File: src/rtl/counter_ctrl.sv
// Start/stop/load counter controller with a latched terminal count and one-cycle TC pulse.
// Define COUNTER_CTRL_AUTORELOAD_EN to wrap to 0 and keep running at terminal count.
module counter_ctrl #(
  parameter int unsigned WIDTH = 4
) (
  input  logic             clk,
  input  logic             rst_n,
  input  logic             start,
  input  logic             stop,
  input  logic             load,
  input  logic [WIDTH-1:0] load_val,
  input  logic [WIDTH-1:0] limit,
  output logic [WIDTH-1:0] count,
  output logic             tc,
  output logic             busy,
  output logic [1:0]       state
);

  typedef enum logic [1:0] {
    StIdle  = 2'd0,
    StRun   = 2'd1,
    StPause = 2'd2,
    StDone  = 2'd3
  } state_e;

  state_e           state_q, state_d;
  logic [WIDTH-1:0] count_q, count_d;
  logic [WIDTH-1:0] limit_q, limit_d;
  logic             tc_q, tc_d;

  always_ff @(posedge clk or negedge rst_n) begin
    if (!rst_n) begin
      state_q <= StIdle;
      count_q <= '0;
      limit_q <= '0;
      tc_q    <= 1'b0;
    end else begin
      state_q <= state_d;
      count_q <= count_d;
      limit_q <= limit_d;
      tc_q    <= tc_d;
    end
  end

  // Every branch honours stop > start > load by testing them in that order.
  always_comb begin
    state_d = state_q;
    count_d = count_q;
    limit_d = limit_q;
    tc_d    = 1'b0;
    unique case (state_q)
      StIdle: begin
        if (stop) begin
          state_d = StIdle;
        end else if (start) begin
          state_d = StRun;
          count_d = '0;
          limit_d = limit;
        end else if (load) begin
          count_d = load_val;
        end
      end
      StRun: begin
        if (stop) begin
          state_d = StPause;
        end else if (count_q == limit_q) begin
          tc_d = 1'b1;
`ifdef COUNTER_CTRL_AUTORELOAD_EN
          count_d = '0;
`else
          state_d = StDone;
`endif
        end else begin
          count_d = count_q + WIDTH'(1);
        end
      end
      StPause: begin
        if (stop) begin
          state_d = StIdle;
          count_d = '0;
        end else if (start) begin
          state_d = StRun;
        end else if (load) begin
          count_d = load_val;
        end
      end
      StDone: begin
        if (stop) begin
          state_d = StIdle;
          count_d = '0;
        end else if (start) begin
          state_d = StRun;
          count_d = '0;
          limit_d = limit;
        end
      end
      default: begin
        state_d = StIdle;
        count_d = '0;
      end
    endcase
  end

  assign count = count_q;
  assign tc    = tc_q;
  assign state = state_q;
  assign busy  = (state_q == StRun) || (state_q == StPause);

endmodule

File: config.mk
export PLATFORM = ihp-sg13g2
export DESIGN_NAME = counter_ctrl
export DESIGN_NICKNAME = d
export VERILOG_FILES = /design/src/rtl/counter_ctrl.sv
export SDC_FILE = /design/constraint.sdc
export NUM_CORES = 1
export LEC_CHECK = 0
export ABC_AREA = 1
export BUFFER_PORTS_ARGS = -buffer_cell sg13g2_buf_1
export CAP_MARGIN = 20
export CORE_AREA = 20 20 83 86
export DETAILED_ROUTE_END_ITERATION = 12
export DIE_AREA = 0 0 103 106
export HOLD_SLACK_MARGIN = 0.03
export PLACE_DENSITY = 0.59
export SKIP_LAST_GASP = 1
export SLEW_MARGIN = 20
export SYNTH_ARGS = -nofsm -noshare
export SYNTH_HDL_FRONTEND = slang
export SYNTH_SLANG_ARGS = --single-unit
File: constraint.sdc
create_clock -name clk -period 0.8 [get_ports clk]
set_input_delay 0.08 -clock clk [delete_from_list [all_inputs] [get_ports clk]]
set_output_delay 0.08 -clock clk [all_outputs]
set_load 0.02 [all_outputs]
==> results by group, run 1 <==
Placement
  • Place WS: -0.0735 ns
  • I/O Buffers: 20
  • Post-DP HPWL: 2.50 mm
  • Final Wtd Congestion: between 0.4 and 0.5
  • Placed Instances: 151

Global routing
  • Vias in the first global route: 871
  • GR Util All Layers: 0.0433
  • Initial antenna violation count: 0
  • Largest net degree at the start of global routing: 9
  • Total gr overflow: 0
  • Wire length of the first global-routing pass: 5.18 mm

Logic synthesis
  • Seq/Total Area, Yosys: 0.412
  • Ranking of synthesized cells by area: dfrbpq_1 41%, nand2_1 21%, nand3_1 10%, mux2_1 4.2%, nor2_1 3.9%
  • Library cells used by synthesis: 16
  • Yosys reg bits: 11
  • Post-synth top area share: 0.412
  • Syn Nets: around 110
  • Post-synthesis area per instance: approximately 13 um2
  • Synth area leader: dfrbpq_1
  • Post-synthesis instance area: approximately 1300 um2
  • Yosys warns: 1
  • Cells after Synth: 101

Run status
  • Violated checks: setup timing
  • Status: finished, violations left

Final layout
  • ANT cells: 0
  • Proportion of layout cells with a drive suffix above 1: 0.218
  • Fill cells: 249
  • Highest-count cells in the layout ignoring fill and taps: 50 x buf_1, 34 x nand2_1, 15 x nand3_1, 11 x buf_2, 7 x inv_1
  • Final nets: 184
  • Most common cell after layout, fill and taps aside: buf_1
  • Non-Filler Instances: 170
  • Area added between synthesis and finish: 49.7%

Worst setup path
  • CP Cell Sequence: inv_4, nor2_2, nand3_1, nor2b_2, nand2_2, buf_1, nand2_1, nand2_1, nand2_1
  • Req. time, crit path: 0.87 ns
  • Top delay family on crit path: simple AND/OR/NAND/NOR gates
  • Worst Path Arrival: approximately 0.97 ns
  • Most frequent CP cell: nand2_1
  • Crit-path max FO: 6
  • Critical path's slowest cell: dfrbpq_2
  • Critical Path Max Stage Delay: around 0.25 ns
  • Buf/Inv on CP: 2
  • WS Path Type: register to register
  • Crit. End Element: register
  • Crit path launch type: register

Drt
  • Routed vias: 839
  • Vias/cell: 4.94
  • Remaining antenna violation count after routing: 0
  • Metal4 routed WL: between 30 and 40 um
  • DRC Markers: 0
  • WL Metal2: 1.90 mm
  • WL final: 3.18 mm
  • DRT iter0 DRCs: 50
  • Metal3 wire length: 1.25 mm
  • Per-cell routed wire length: between 15 and 20 um
  • 1st-pass router iterations: 4

Die
  • Ports: 21
  • Die ar.: 10900 um2
  • Rows: 16
  • # Taps: 0
  • Chip height: 106 um
  • Core area: 3770 um2
  • Initial Utilization: 0.347
  • Die X-Extent: 103 um

Clock tree
  • Clk Tree Root Cell: buf_2
  • Clock latency at the later pin of the worst-skew pair: 0.17 ns
  • Clk buf depth: 2
  • CTS tree: done
  • Clock slew at reported path FFs: 0.08 ns
  • CTS sink count: 11
  • Cts hold-fix bufs: 0
  • Depth of the CTS H-tree: 1
  • Inserted Clock Buffers: 3

Pwr
  • PwrDens: 996 nW/um2
  • Worst VDD drop: slightly below 7000 uV
  • Leakage power: 119 nW

Timing
  • Clk_skew: 0.0133 ns
  • Final setup TNS: -0.612 ns
  • Slew Viols, Final: 0
  • Max-slew headroom: 0.952
  • RSZ-0062 raised after global routing: yes
  • Measured slew at the worst slew-check pin: 0.119 ns
  • Max-fanout violation count: 0
  • Period utilisation layout: 1.13
  • Fmax: 1.10 GHz
  • Worst Setup Slack, final: -0.107 ns
  • Final critical-path required period: 0.907 ns
  • Final setup violation count: 11
  • Endpoints failing hold: 0

Flow run
  • Max_cap viols: 0

Hold path
  • Hold Path Class: input pin to register
cells in the mapped netlist, drive strengths merged:
cell type and count:
mux2 3, dfrbpq 11, xnor2 3, nand2 40
nand3 15, a21oi 4, o21ai 2, nor2 8
nand2b 3, xor2 1, inv 8, nor2b 3
routing by layer:
layer	global-route usage	vias to the layer above	share of wire
Metal5	0	-	0
Metal4	0	0	0.011
Metal3	0.0625	11	0.39
Metal2	0.119	359	0.60
Metal1	-	469	-
registers in the layout (all words and copies together) (netlist names):
name,flops
count,4
limit_q,4
tc,1
state,2
repair_timing:
action | CTS | global route
setup buffers | 14 | 3
resized for setup | 9 | 12
endpoints found under the setup margin | 11 | 14
pin swaps | 10 | 3
final timing paths:
path	start	to	slack, ns	cells past startpoint
min in group asynchronous	rst_n	state[0]	0.15	1
max in group asynchronous	rst_n	count[1]	0.47	2
worst min register to register	limit_q[0]	limit_q[0]	0.35	1
worst min-delay path	limit[2]	limit_q[2]	0.07	3
worst max register to register	state[0]	state[1]	-0.11	9
worst max-delay path	state[0]	state[1]	-0.11	9
stage by stage:
step / util / instance area, um2 / hold WS (ns) / power, W
after CTS: 0.500 / 1890 / 0.0717 / 0.00191
after global placement: 0.456 / 1720 / 0.254 / 0.00163
final: 0.519 / 1960 / 0.0717 / 0.00195
after floorplan: - / 1320 / 0.133 / 0.00133
after global routing: 0.519 / 1960 / 0.0609 / 0.00207
after detailed placement: 0.456 / 1720 / 0.264 / 0.00164
worst register-to-register path, delay by kind of cell, from the launching register on:
family                 cells  stage delay, ns
buffers and inverters      2            0.12
and+or+nand+nor            7            0.41
DFF                        1            0.25
area by class of cell:
cell class              count  area, um2  share of cell area
repair buffers             65        573               0.293
clock inverters             1       5.44             0.00278
clock buffers               3       27.2              0.0139
inverters                   8       50.8              0.0259
multi-input cells          82        753               0.385
flip-flops and latches     11        548               0.280
report_power, final:
| group | internal [W] | switching [W] |
|---|---|---|
| logic | 0.000417 | 0.000360 |
| clock network | 0.0000791 | 0.000125 |
| registers | 0.000906 | 0.0000622 |
cells by family (layout without fill, tap and decap cells):
| logic type | Yosys count | in the layout | synth area share |
|---|---|---|---|
| compound gates | 6 | 6 | 0.0416 |
| mux | 3 | 3 | 0.0416 |
| flops | 11 | 11 | 0.412 |
| simple gates | 69 | 69 | 0.423 |
| buf+inv | 8 | 77 | 0.0374 |
| xor+xnor | 4 | 4 | 0.0444 |
Note: power is estimated with default switching activity, not from simulation.
==> run 2: changes to the inputs <==
RECOVER_POWER = 25   (was not set)
==> results by group, run 2 (same netlist as run 1, synthesis figures left out) <==
Run status
  • Status: finished, violations left
  • Violated checks: setup timing

Worst setup path
  • Critical path's slowest cell: dfrbpq_2
  • Crit. End Element: register
  • R2R depth: 9 (unchanged)
  • Req. time, crit path: 0.87 ns (about the same)
  • WS Path Type: register to register
  • Worst Path Arrival: 0.97 ns (about the same)
  • Crit path launch type: register
  • Crit-path max FO: 6 (unchanged)
  • CP Cell Sequence: inv_4, nor2_2, nand3_1, nor2b_2, nand2_2, buf_1, nand2_1, nand2_1, nand2_1
  • Critical Path Max Stage Delay: 0.25 ns (about the same)
  • Most frequent CP cell: nand2_1

Pwr
  • Final Power: 0.00195 W (about the same)
  • Leakage power: 120 nW (+0.14%)
  • PwrDens: 999 nW/um2 (+0.32%)
  • Psw: 0.000549 W (+0.15%)
  • Combinational share of power: 0.398 (about the same)
  • Internal power: 0.00140 W (-0.13%)
  • Share of power burned in the clock network: 0.105 (about the same)
  • Seq pwr share: 0.497 (about the same)
  • Sw frac: 0.281 (+0.000576)
  • Worst VDD drop: 6920 uV (about the same)

Global routing
  • Metal3 Use GR: 0.0625 (unchanged)
  • Total gr overflow: 0 (unchanged)
  • Largest net degree at the start of global routing: 9 (unchanged)
  • Vias in the first global route: 871 (unchanged)
  • GR Layer Usage Metal4: 0 (unchanged)
  • Metal2 GRT Util: 0.119 (unchanged)
  • Wire length of the first global-routing pass: 5.18 mm (unchanged)
  • GR peak layer: Metal2
  • GR Util All Layers: 0.0433 (unchanged)
  • Initial antenna violation count: 0 (unchanged)

Final layout
  • Proportion of layout cells with a drive suffix above 1: 0.212 (-0.00588)
  • Area added between synthesis and finish: 49.1%
  • Fin area: 1950 um2 (-0.37%)
  • Final nets: 184 (unchanged)
  • Final core utilization: 0.517 (-0.00192)
  • Area used by multi-input combinational logic: 753 um2 (unchanged)
  • Reg area: 548 um2 (unchanged)
  • Fill cells: 250 (+0.40%)
  • Highest-count cells in the layout ignoring fill and taps: 51 x buf_1, 34 x nand2_1, 15 x nand3_1, 11 x buf_2, 7 x inv_1
  • ANT cells: 0 (unchanged)
  • Most common cell after layout, fill and taps aside: buf_1

Timing
  • Max-slew headroom: 0.914 (-0.0389)
  • Slew Viols, Final: 0 (unchanged)
  • Final setup violation count: 11 (unchanged)
  • Clk_skew: 0.0140 ns (+0.000753 ns)
  • Period utilisation layout: 1.13 (about the same)
  • Fmax: 1.10 GHz (about the same)
  • Measured slew at the worst slew-check pin: 0.217 ns (+0.0976 ns)
  • Worst Setup Slack, final: -0.107 ns (-0.000421 ns)
  • Fin Hold WS: 0.0707 ns (-0.000931 ns)
  • Final critical-path required period: 0.907 ns (+0.000421 ns)
  • RSZ-0062 raised after global routing: yes
  • Endpoints failing hold: 0 (unchanged)
  • Max-fanout violation count: 0 (unchanged)

Placement
  • Placed cell area: 1720 um2 (unchanged)
  • I/O Buffers: 20 (unchanged)
  • Place WS: -0.0735 ns (unchanged)
  • Final Wtd Congestion: 0.499 (unchanged)
  • Post-DP HPWL: 2.50 mm (unchanged)

Hold path
  • Hold Path Cell Cnt: 3 (unchanged)
  • Hold Path Class: input pin to register

Die
  • Die X-Extent: 103 um (unchanged)
  • Initial Utilization: 0.347 (unchanged)
  • Rows: 16 (unchanged)
  • # Taps: 0 (unchanged)
  • Core area: 3770 um2 (unchanged)
  • Chip height: 106 um (unchanged)
  • Ports: 21 (unchanged)
  • Die ar.: 10900 um2 (unchanged)

Clock tree
  • Cts hold-fix bufs: 0 (unchanged)
  • Clk Tree Root Cell: buf_2
  • CTS sink count: 11 (unchanged)
  • Clock slew at reported path FFs: 0.08 ns (about the same)
  • Clk buf depth: 2 (unchanged)
  • CTS tree: done
  • Depth of the CTS H-tree: 1 (unchanged)
  • Inserted Clock Buffers: 3 (unchanged)
  • Clock latency at the later pin of the worst-skew pair: 0.18 ns (about the same)

Drt
  • 1st-pass router iterations: 4 (unchanged)
  • WL final: 3.18 mm (about the same)
  • Remaining antenna violation count after routing: 0 (unchanged)
  • Vias/cell: 4.94 (+0.12%)
  • DRC Markers: 0 (unchanged)
  • DRT iter0 DRCs: 51 (+2.0%)
  • Routed vias: 840 (+0.12%)
  • Per-cell routed wire length: 18.7 um (about the same)

Flow run
  • Max_cap viols: 0 (unchanged)
run 2: worst paths after layout:
path | from | end | slack, ns
worst max-delay path | state[0] | state[1] | -0.11
worst min-delay path | limit[2] | limit_q[2] | 0.07
worst max register to register | state[0] | state[1] | -0.11
worst min register to register | limit_q[0] | limit_q[0] | 0.35
max in group asynchronous | rst_n | count[1] | 0.35
min in group asynchronous | rst_n | state[0] | 0.14
run 2: layer usage:
| metal | wire length (um) | vias up |
|---|---|---|
| Metal1 | - | 469 |
| Metal2 | 1900 | 360 |
| Metal3 | 1250 | 11 |
| Metal4 | 35 | 0 |
| Metal5 | 0 | - |
run 2: stage by stage:
stage | instances | setup TNS (ns)
4_1_cts | 168 | -0.619
5_1_grt | 170 | -1.44
3_5_place_dp | 151 | -0.498
6_report | 170 | -0.623
3_3_place_gp | 151 | -0.370
2_1_floorplan | 101 | -0.833
run 2: cell type report:
type                            instances  area share
Clock buffer                            3      0.0140
Inverter                                8      0.0260
Multi-Input combinational cell         82       0.386
Sequential cell                        11       0.281
Timing Repair Buffer                   65       0.290
Clock inverter                          1     0.00279
run 2: power by group through the flow:
stage               logic [W]  clock network (W)  registers [W]
finish               0.000776           0.000205       0.000968
floorplan            0.000300                  0        0.00103
global placement     0.000647                  0       0.000980
detailed placement   0.000655                  0       0.000987
global route         0.000858           0.000235       0.000977
CTS                  0.000731           0.000209       0.000970
run 2: worst max-delay path: cells and delay by family, from the launching register on:
kind / cells / cell delay [ns]
simple gates: 7 / 0.41
flops: 1 / 0.25
buf+inv: 2 / 0.12
run 2: what timing repair did:
action,CTS,global route
endpoints found under the hold margin,0,0
gates resized for setup,9,12
setup endpoints to repair,11,14
pin swaps,10,3
setup buffers,14,3
==> run 3: changes to the inputs <==
==> constraint.sdc (replaced) <==
create_clock -name clk -period 0.8 [get_ports clk]
set_input_delay 0.04 -clock clk [delete_from_list [all_inputs] [get_ports clk]]
set_output_delay 0.04 -clock clk [all_outputs]
set_load 0.02 [all_outputs]
==> results by group, run 3 (same netlist as run 1, synthesis figures left out) <==
Drt
  • Per-cell routed wire length: 19.5 um (+4.0%)
  • DRC Markers: 0 (unchanged)
  • WL final: 3.14 mm (-1.5%)
  • Metal4 routed WL: 103 um (+190%)
  • DRT iter0 DRCs: 72 (+41%)
  • 1st-pass router iterations: 4 (unchanged)
  • Vias/cell: 5.08 (+2.8%)
  • Remaining antenna violation count after routing: 0 (unchanged)
  • WL Metal2: 1.76 mm (-7.3%)
  • Routed vias: 818 (-2.6%)
  • Metal3 wire length: 1.27 mm (+1.7%)

Run status
  • Violated checks: setup timing
  • Status: finished, violations left

Die
  • Core area: 3770 um2 (unchanged)
  • Ports: 21 (unchanged)
  • Rows: 16 (unchanged)
  • Chip height: 106 um (unchanged)
  • Initial Utilization: 0.347 (unchanged)
  • Die ar.: 10900 um2 (unchanged)
  • Die X-Extent: 103 um (unchanged)
  • # Taps: 0 (unchanged)

Global routing
  • Initial antenna violation count: 0 (unchanged)
  • Wire length of the first global-routing pass: 5.02 mm (-3.1%)
  • Largest net degree at the start of global routing: 9 (unchanged)
  • GR Util All Layers: 0.0424 (-0.000867)
  • Vias in the first global route: 824 (-5.4%)
  • Total gr overflow: 0 (unchanged)

Pwr
  • Share of power burned in the clock network: 0.105 (about the same)
  • Final Power: 0.00189 W (-3.2%)
  • Combinational share of power: 0.382 (-0.016)
  • Seq pwr share: 0.513 (+0.016)
  • PwrDens: 1020 nW/um2 (+1.7%)
  • Sw frac: 0.284 (+0.00298)
  • Worst VDD drop: 8840 uV (+28%)
  • Psw: 0.000537 W (-2.2%)
  • Leakage power: 125 nW (+4.6%)
  • Internal power: 0.00135 W (-3.6%)

Timing
  • Slew Viols, Final: 0 (unchanged)
  • Clk_skew: 0.0100 ns (-0.00403 ns)
  • Max-fanout violation count: 0 (unchanged)
  • Final critical-path required period: 0.919 ns (+0.0114 ns)
  • Fmax: 1.09 GHz (-1.2%)
  • Max-slew headroom: 0.908 (-0.00542)
  • RSZ-0062 raised after global routing: yes
  • Final setup violation count: 9 (-2)
  • Endpoints failing hold: 0 (unchanged)
  • Measured slew at the worst slew-check pin: 0.230 ns (+0.0136 ns)
  • Period utilisation layout: 1.15 (+0.0142)
  • Worst Setup Slack, final: -0.119 ns (-0.0114 ns)

Final layout
  • Area added between synthesis and finish: 41.9%
  • Final nets: 175 (-4.9%)
  • Fin area: 1860 um2 (-4.8%)
  • ANT cells: 0 (unchanged)
  • Proportion of layout cells with a drive suffix above 1: 0.186 (-0.0254)
  • Most common cell after layout, fill and taps aside: buf_1
  • Highest-count cells in the layout ignoring fill and taps: 47 x buf_1, 34 x nand2_1, 15 x nand3_1, 7 x inv_1, 7 x buf_2
  • Non-Filler Instances: 161 (-5.3%)
  • Final core utilization: 0.492 (-0.0250)

Worst setup path
  • WS Path Type: register to register
  • Worst Path Arrival: 0.97 ns (about the same)
  • Req. time, crit path: 0.85 ns (-0.02 ns)
  • Crit-path max FO: 7 (+1)
  • Crit path launch type: register
  • Crit. End Element: register

Clock tree
  • CTS tree: done
  • Clk Tree Root Cell: buf_2
  • CTS sink count: 11 (unchanged)
  • Clock latency at the later pin of the worst-skew pair: 0.17 ns (about the same)
  • Clk buf depth: 2 (unchanged)
  • Depth of the CTS H-tree: 1 (unchanged)
  • Clock slew at reported path FFs: 0.07 ns (about the same)
  • Inserted Clock Buffers: 3 (unchanged)

Placement
  • Post-DP HPWL: 2.47 mm (-1.3%)
  • Placed Instances: 150 (-0.66%)
  • Placed cell area: 1700 um2 (-0.95%)
  • Final Wtd Congestion: 0.497 (-0.26%)
  • I/O Buffers: 20 (unchanged)
  • Place WS: -0.0960 ns (-0.0224 ns)

Hold path
  • Hold Path Class: input pin to register

Flow run
  • Max_cap viols: 0 (unchanged)
run 3: cell count changes in the layout (fill, tap and decap cells not counted):
cell | previous run | this run
dlygate4sd3_1 | 0 | 1
nand2b_2 | 0 | 1
buf_2 | 11 | 7
buf_1 | 51 | 47
nor2b_2 | 2 | 1
nand2b_1 | 3 | 2
nor2b_1 | 1 | 2
buf_8 | 4 | 2
run 3: what timing repair did:
item / 4_1_cts / 5_1_grt
endpoints found under the hold margin: 0 / 1
gates cloned: 0 / 0
setup buffers: 6 / 2
hold buffers: 0 / 1
endpoints found under the setup margin: 11 / 11
gates resized for setup: 3 / 9
pin swaps: 1 / 1
run 3: final cells by class:
cell class	instances	area (um2)
clock buffers	3	27.2
clock inverters	1	5.44
multi-input cells	82	755
repair buffers	56	470
fillers	250	1920
inverters	8	50.8
flip-flops and latches	11	548
run 3: worst paths after layout:
kind | start | to | slack, ns | cells past startpoint
min | limit[0] | limit_q[0] | 0.06 | 2
max | state[0] | count[3] | -0.12 | 8
min reg2reg | limit_q[0] | limit_q[0] | 0.35 | 1
max in group asynchronous | rst_n | count[3] | 0.39 | 2
max reg2reg | state[0] | count[3] | -0.12 | 8
min in group asynchronous | rst_n | state[0] | 0.10 | 1
run 3: stage by stage:
stage	TNS (ns)	hold slack [ns]
floorplan	-0.833	0.0927
global placement	-0.375	0.214
detailed placement	-0.672	0.222
CTS	-0.678	0.0333
global route	-1.44	0.0503
finish	-0.680	0.0588
run 3: worst max-delay path, cell delays in order (launching register included):
cell	delay (ns)
dfrbpq_2	0.25
inv_4	0.04
nor2_2	0.05
nand3_1	0.10
nor2b_2	0.07
nand2_2	0.11
nand2_2	0.09
nand2_1	0.06
nand2_1	0.04
run 3: power groups by stage:
| stage | clock network, W | logic, W | registers, W |
|---|---|---|---|
| floorplan | 0 | 0.000300 | 0.00103 |
| global placement | 0 | 0.000646 | 0.000980 |
| detailed placement | 0 | 0.000656 | 0.000985 |
| CTS | 0.000203 | 0.000691 | 0.000969 |
| global route | 0.000219 | 0.000802 | 0.000977 |
| finish | 0.000198 | 0.000720 | 0.000968 |
run 3: routing by layer:
metal | global-route usage | vias to the layer above | part of all wire
Metal5 | 0 | - | 0
Metal3 | 0.0592 | 19 | 0.40
Metal4 | 0 | 0 | 0.033
Metal1 | - | 450 | -
Metal2 | 0.120 | 349 | 0.56
